$ cat config.mk
export PLATFORM = ihp-sg13g2
export DESIGN_NAME = sdram_arbit
export DESIGN_NICKNAME = d
export VERILOG_FILES = /design/src/rtl/sdram_pkg.sv /design/src/rtl/sdram_ref_timer.sv /design/src/rtl/sdram_arbit.sv
export SDC_FILE = /design/constraint.sdc
export NUM_CORES = 1
export LEC_CHECK = 0
export BUFFER_PORTS_ARGS = -buffer_cell sg13g2_buf_2
export CAP_MARGIN = 0
export CORE_UTILIZATION = 46
export CTS_CLUSTER_SIZE = 5
export DETAILED_ROUTE_END_ITERATION = 10
export PLACE_DENSITY = 0.93
export SYNTH_ARGS = -nofsm -noshare
export SYNTH_HDL_FRONTEND = slang
export SYNTH_SLANG_ARGS = --single-unit
$ cat constraint.sdc
create_clock -name sclk -period 1.18 [get_ports sclk]
set_clock_uncertainty 0.05 [all_clocks]
set_input_delay 0.295 -clock sclk [delete_from_list [all_inputs] [get_ports sclk]]
set_output_delay 0.295 -clock sclk [all_outputs]
set_load 0.03 [all_outputs]
$ cat src/rtl/sdram_pkg.sv
// Shared SDRAM controller definitions: command encodings {CS_n, RAS_n, CAS_n, WE_n}
// and the arbiter state encoding.
package sdram_pkg;

  localparam logic [3:0] CMD_NOP = 4'b0111;
  localparam logic [3:0] CMD_ACT = 4'b0011;
  localparam logic [3:0] CMD_RD  = 4'b0101;
  localparam logic [3:0] CMD_WR  = 4'b0100;
  localparam logic [3:0] CMD_PRE = 4'b0010;
  localparam logic [3:0] CMD_REF = 4'b0001;
  localparam logic [3:0] CMD_MRS = 4'b0000;

  typedef enum logic [2:0] {
    S_INIT,
    S_IDLE,
    S_REF,
    S_WR,
    S_RD
  } arb_state_t;

endpackage

$ cat src/rtl/sdram_ref_timer.sv
// Refresh interval timer: raises ref_due once per interval after init, flags a missed refresh.
module sdram_ref_timer #(
  parameter int unsigned REF_CYCLES = 750
) (
  input  logic sclk,
  input  logic srst,
  input  logic init_end,
  input  logic ref_end,
  output logic ref_due,
  output logic ref_miss
);

  localparam int unsigned CntW = (REF_CYCLES > 1) ? $clog2(REF_CYCLES) : 1;
  localparam logic [CntW-1:0] CntMax = CntW'(REF_CYCLES - 1);

  logic [CntW-1:0] r_cnt;
  logic            r_due;
  logic            r_miss;
  logic            w_tick;

  assign w_tick   = (r_cnt == CntMax);
  assign ref_due  = r_due;
  assign ref_miss = r_miss;

  always_ff @(posedge sclk) begin
    if (srst) begin
      r_cnt  <= '0;
      r_due  <= 1'b0;
      r_miss <= 1'b0;
    end else begin
      if (!init_end || w_tick) begin
        r_cnt <= '0;
      end else begin
        r_cnt <= r_cnt + CntW'(1);
      end
      // A new interval beats a refresh finishing in the same cycle.
      if (w_tick) begin
        r_due <= 1'b1;
      end else if (ref_end) begin
        r_due <= 1'b0;
      end
      if (w_tick && r_due && !ref_end) begin
        r_miss <= 1'b1;
      end
    end
  end

endmodule

$ cat src/rtl/sdram_arbit.sv
// SDRAM bus sequencer: holds the bus for init, then arbitrates refresh/write/read and muxes
// the granted requester onto the device pins.
module sdram_arbit #(
  parameter int unsigned REF_CYCLES = 750,
  parameter logic [3:0]  CMD_NOP    = 4'b0111
) (
  input  logic        sclk,
  input  logic        srst,
  input  logic [3:0]  init_cmd,
  input  logic [11:0] init_addr,
  input  logic        init_end,
  output logic        ref_en,
  input  logic        ref_end,
  input  logic [3:0]  ref_cmd,
  input  logic [11:0] ref_addr,
  input  logic        wr_ask,
  output logic        wr_en,
  input  logic        wr_end,
  input  logic [3:0]  wr_cmd,
  input  logic [11:0] wr_addr,
  input  logic [1:0]  wr_bank,
  input  logic        rd_ask,
  output logic        rd_en,
  input  logic        rd_end,
  input  logic [3:0]  rd_cmd,
  input  logic [11:0] rd_addr,
  input  logic [1:0]  rd_bank,
  output logic [3:0]  sdram_cmd,
  output logic [11:0] sdram_addr,
  output logic [1:0]  sdram_bank,
  output logic        ref_miss
);

  import sdram_pkg::*;

  arb_state_t r_state;
  logic       r_last_wr;
  logic       w_ref_due;

  sdram_ref_timer #(
    .REF_CYCLES(REF_CYCLES)
  ) u_ref_timer (
    .sclk    (sclk),
    .srst    (srst),
    .init_end(init_end),
    .ref_end (ref_end),
    .ref_due (w_ref_due),
    .ref_miss(ref_miss)
  );

  always_ff @(posedge sclk) begin
    if (srst) begin
      r_state   <= S_INIT;
      r_last_wr <= 1'b0;
    end else begin
      unique case (r_state)
        S_INIT: if (init_end) r_state <= S_IDLE;
        S_IDLE: begin
          if (w_ref_due) begin
            r_state <= S_REF;
          end else if (wr_ask && (!rd_ask || !r_last_wr)) begin
            // On a tie, the side not granted last wins.
            r_state   <= S_WR;
            r_last_wr <= 1'b1;
          end else if (rd_ask) begin
            r_state   <= S_RD;
            r_last_wr <= 1'b0;
          end
        end
        S_REF:   if (ref_end) r_state <= S_IDLE;
        S_WR:    if (wr_end) r_state <= S_IDLE;
        S_RD:    if (rd_end) r_state <= S_IDLE;
        default: r_state <= S_INIT;
      endcase
    end
  end

  // Dropping the grant while the state holds asks the requester to close its burst.
  assign ref_en = (r_state == S_REF);
  assign wr_en  = (r_state == S_WR) && !w_ref_due;
  assign rd_en  = (r_state == S_RD) && !w_ref_due;

  always_comb begin
    sdram_cmd  = CMD_NOP;
    sdram_addr = '0;
    sdram_bank = '0;
    unique case (r_state)
      S_INIT: begin
        sdram_cmd  = init_cmd;
        sdram_addr = init_addr;
      end
      S_REF: begin
        sdram_cmd  = ref_cmd;
        sdram_addr = ref_addr;
      end
      S_WR: begin
        sdram_cmd  = wr_cmd;
        sdram_addr = wr_addr;
        sdram_bank = wr_bank;
      end
      S_RD: begin
        sdram_cmd  = rd_cmd;
        sdram_addr = rd_addr;
        sdram_bank = rd_bank;
      end
      default: ;
    endcase
  end

endmodule

==> flow_summary.ini <==
[setup_path]
cp_common_cell = buf_8
timing.critical_path.slowest_cell_delay_ps = 230
type_of_the_worst_setup_path = flip-flop to output pin
critical_path_arrival_ps = 1090
worstSetupEndpointType = output pin
crit_fanout = 7
cp_slowest_cell = dfrbpq_2
startpoint_type_of_the_worst_setup_path = flip-flop
worstPathCellList = buf_8 -> buf_8 -> o21ai_1 -> a22oi_1 -> a21o_1 -> buf_8
cp_bufs_invs = 3
worst_ep_required_time_ps = 830
timing.critical_path.max_delay_family = compound AO/OA/AOI/OAI gates

[drt]
wl_metal2_microns = 4810
number_of_drc_markers_in_iteration_0 = 242
detail_route.wl_per_cell_microns = 27.6
number_of_nets_with_antenna_violations_after_routing = 0
detail_route.drc_violations = 0
wl_metal3_microns = 3320
via_cell_ratio = 6.11
vias = 1992
detail_route.first_pass.iterations = 4
length_of_routed_metal4_wiring_microns = 877
drt_wl_total_microns = 9000

[yosys]
synth_seq_area_share_pct = 31.0
mappedNetlistArea_sq_um = 2530
yosysWarningCount = 1
synthCells = 184
synth_area_per_cell_sq_um = 13.7
yosysUniqueCellTypes = 31
synthFlopType = dfrbpq_1
synth-seq-cells = 16

[sta]
fin_hold_ws_ps = 251
max-slew-margin-rel_pct = 94.0
setup_tns_ps = -3200
timing.final.crit_share_pct = 122
period_minus_slack_ps = 1440
achievable-frequency_mhz = 696
max_slew.worst_pin.slew_ps = 151
timing.final.max_slew_violations = 0
grt_setup_unrepaired = yes
timing.final.ws_setup_ps = -256
final_setup_vio_count = 21
finalHoldViolations = 0
pins_over_their_fanout_limit = 0

[layout]
insertedDiodeCount = 0
final.fill_count = 217
layout_commonest_cell = buf_2
layout.nets = 404
layout_common_cells = 99 x buf_2, 27 x a22oi_1, 20 x o21ai_1, 19 x buf_1, 16 x tiehi
layout-area-overhead-vs-synth_pct = 57.9
drive_above_1_share_pct = 42.9

[power]
fin_total_pwr_uw = 1870
irDropWorstVdd_uv = 7950
comb_power_share_pct = 43.1
p_int_uw = 1300
flop_pwr_share_pct = 42.0
pwr_density_cell_nw_per_um2 = 467
clkPwrFrac_pct = 14.9
switching_share_pct = 30.3
power_leakage_uw = 0.118
power.switching_uw = 565

[global_route]
grt_overflow_total = 0
grt_pass1_vias = 1848
antenna_found_initial = 0
maximum_number_of_pins_on_one_net_before_global_route_repair = 9
grt.total_usage_pct = 9.88
grt_pass1_wl_microns = 13100

[clock_network]
holdBufCountCts = 0
clock-root-buffer = buf_4
clock_sinks = 16
cts-buffers-inserted = 5
cts_clock_pin_slew_for_the_worst_setup_and_hold_paths_ps = 40
cts_max_path_buffers = 2
cts_max_level = 2
clock_tree_from_tritoncts = built
clk-insertion-delay-late_ps = 180

[run]
maxCapViolations = 0

[min_path]
class_of_the_tightest_hold_or_removal_check = input port to flip-flop

[floorplanning]
floorplan.initialDensity_pct = 47.9
tapCellCount = 0
die_h_microns = 109
core_sq_um = 5270
die_x_microns = 109
std_cell_rows = 19
design.portCount = 98
die_area_sq_um = 11900

[run_status]
violated_checks = negative setup slack
outcome = finished, violations left

[place]
detailed_place_hpwl_microns = 6650
place.gp.congestion = 0.630
placement.io_buffers = 97
==> power groups by stage <==
stage	Clock (uW)	Sequential, uW	Combinational, uW
after floorplan	0	776	422
after global placement	0	783	667
after detailed placement	0	785	681
after CTS	281	781	756
after global routing	310	785	853
final	277	784	804
==> synthesized netlist by cell type, types with 3 or more instances <==
| cell type | count | area share (%) |
|---|---|---|
| a22oi_1 | 27 | 12 |
| o21ai_1 | 20 | 7.2 |
| nor2_1 | 17 | 4.9 |
| dfrbpq_1 | 16 | 31 |
| nand2_1 | 10 | 2.9 |
| or2_1 | 10 | 3.6 |
| inv_1 | 8 | 1.7 |
| mux2_1 | 7 | 5.0 |
| xor2_1 | 7 | 4.0 |
| a21oi_1 | 5 | 1.8 |
| nand3_1 | 5 | 1.8 |
| nor2_2 | 5 | 2.2 |
| a21o_1 | 4 | 2.0 |
| buf_1 | 4 | 1.1 |
| nand2b_1 | 4 | 1.4 |
| nand4_1 | 4 | 1.7 |
| nor2b_1 | 4 | 1.4 |
| nor3_1 | 4 | 1.4 |
| buf_2 | 3 | 1.1 |
| buf_8 | 3 | 2.8 |
==> per-layer routing <==
| metal | track usage, % | part of all wire (%) |
|---|---|---|
| Metal2 | 29.1 | 53 |
| Metal3 | 12.7 | 37 |
| Metal4 | 0 | 9.7 |
| Metal5 | 0 | 0 |
==> area by class of cell <==
cell class	count	area (sq um)	area share (%)
repair buffers	134	1400	35.0
multi-input cells	147	1570	39.3
inverters	8	47.2	1.18
clock buffers	5	72.6	1.82
tie cells	16	116	2.91
flip-flops and latches	16	789	19.8
==> path summary, 6_finish.rpt <==
| kind | to | cells after the start | from | slack (ps) |
|---|---|---|---|---|
| worst max-delay path | sdram_cmd[1] | 6 | r_state[1]$_SDFFE_PP0P_ | -260 |
| worst min-delay path | u_ref_timer.ref_miss$_SDFFE_PP0P_ | 2 | srst | 250 |
| worst max register to register | r_state[0]$_SDFFE_PP0P_ | 8 | r_state[1]$_SDFFE_PP0P_ | 30 |
| worst min register to register | u_ref_timer.ref_miss$_SDFFE_PP0P_ | 2 | u_ref_timer.ref_miss$_SDFFE_PP0P_ | 250 |
==> worst reg2reg max path, delay by kind of cell, from the launching register on <==
kind	cells	stage delay, ps
buffers and inverters	4	340
flip-flops	1	240
AND/OR/NAND/NOR	2	170
multiplexers	1	110
AO/OA/AOI/OAI	1	110
==> cells by family after synthesis <==
logic type	Yosys count	share of synthesized area [%]
simple gates	74	27.4
flops	16	31.0
xor+xnor	9	5.17
compound gates	57	23.2
other cells	1	0.287
mux	7	5.03
buf+inv	20	7.90
==> metrics by stage <==
| step | instances | util [%] | instance area (sq um) | setup slack, ps |
|---|---|---|---|---|
| finish | 326 | 75.6 | 3990 | -256 |
| CTS | 323 | 74.4 | 3920 | -170 |
| global route | 326 | 75.6 | 3990 | -289 |
| floorplan | 199 | - | 2660 | 13.4 |
| detailed placement | 308 | 68.1 | 3590 | -96.4 |
| global placement | 308 | 68.1 | 3590 | -18.5 |
==> timing repair <==
| action | 4_1_cts | 5_1_grt |
|---|---|---|
| resized for setup | 30 | 11 |
| endpoints found under the setup margin | 21 | 31 |
| pin swaps | 14 | 7 |
| setup buffers | 10 | 6 |
==> sequential cells by signal, summed over array words and instances (netlist names) <==
signal                cells
u_ref_timer.r_cnt        10
r_state                   3
r_last_wr                 1
u_ref_timer.ref_due       1
u_ref_timer.ref_miss      1
(Power assumes the default switching activity.)
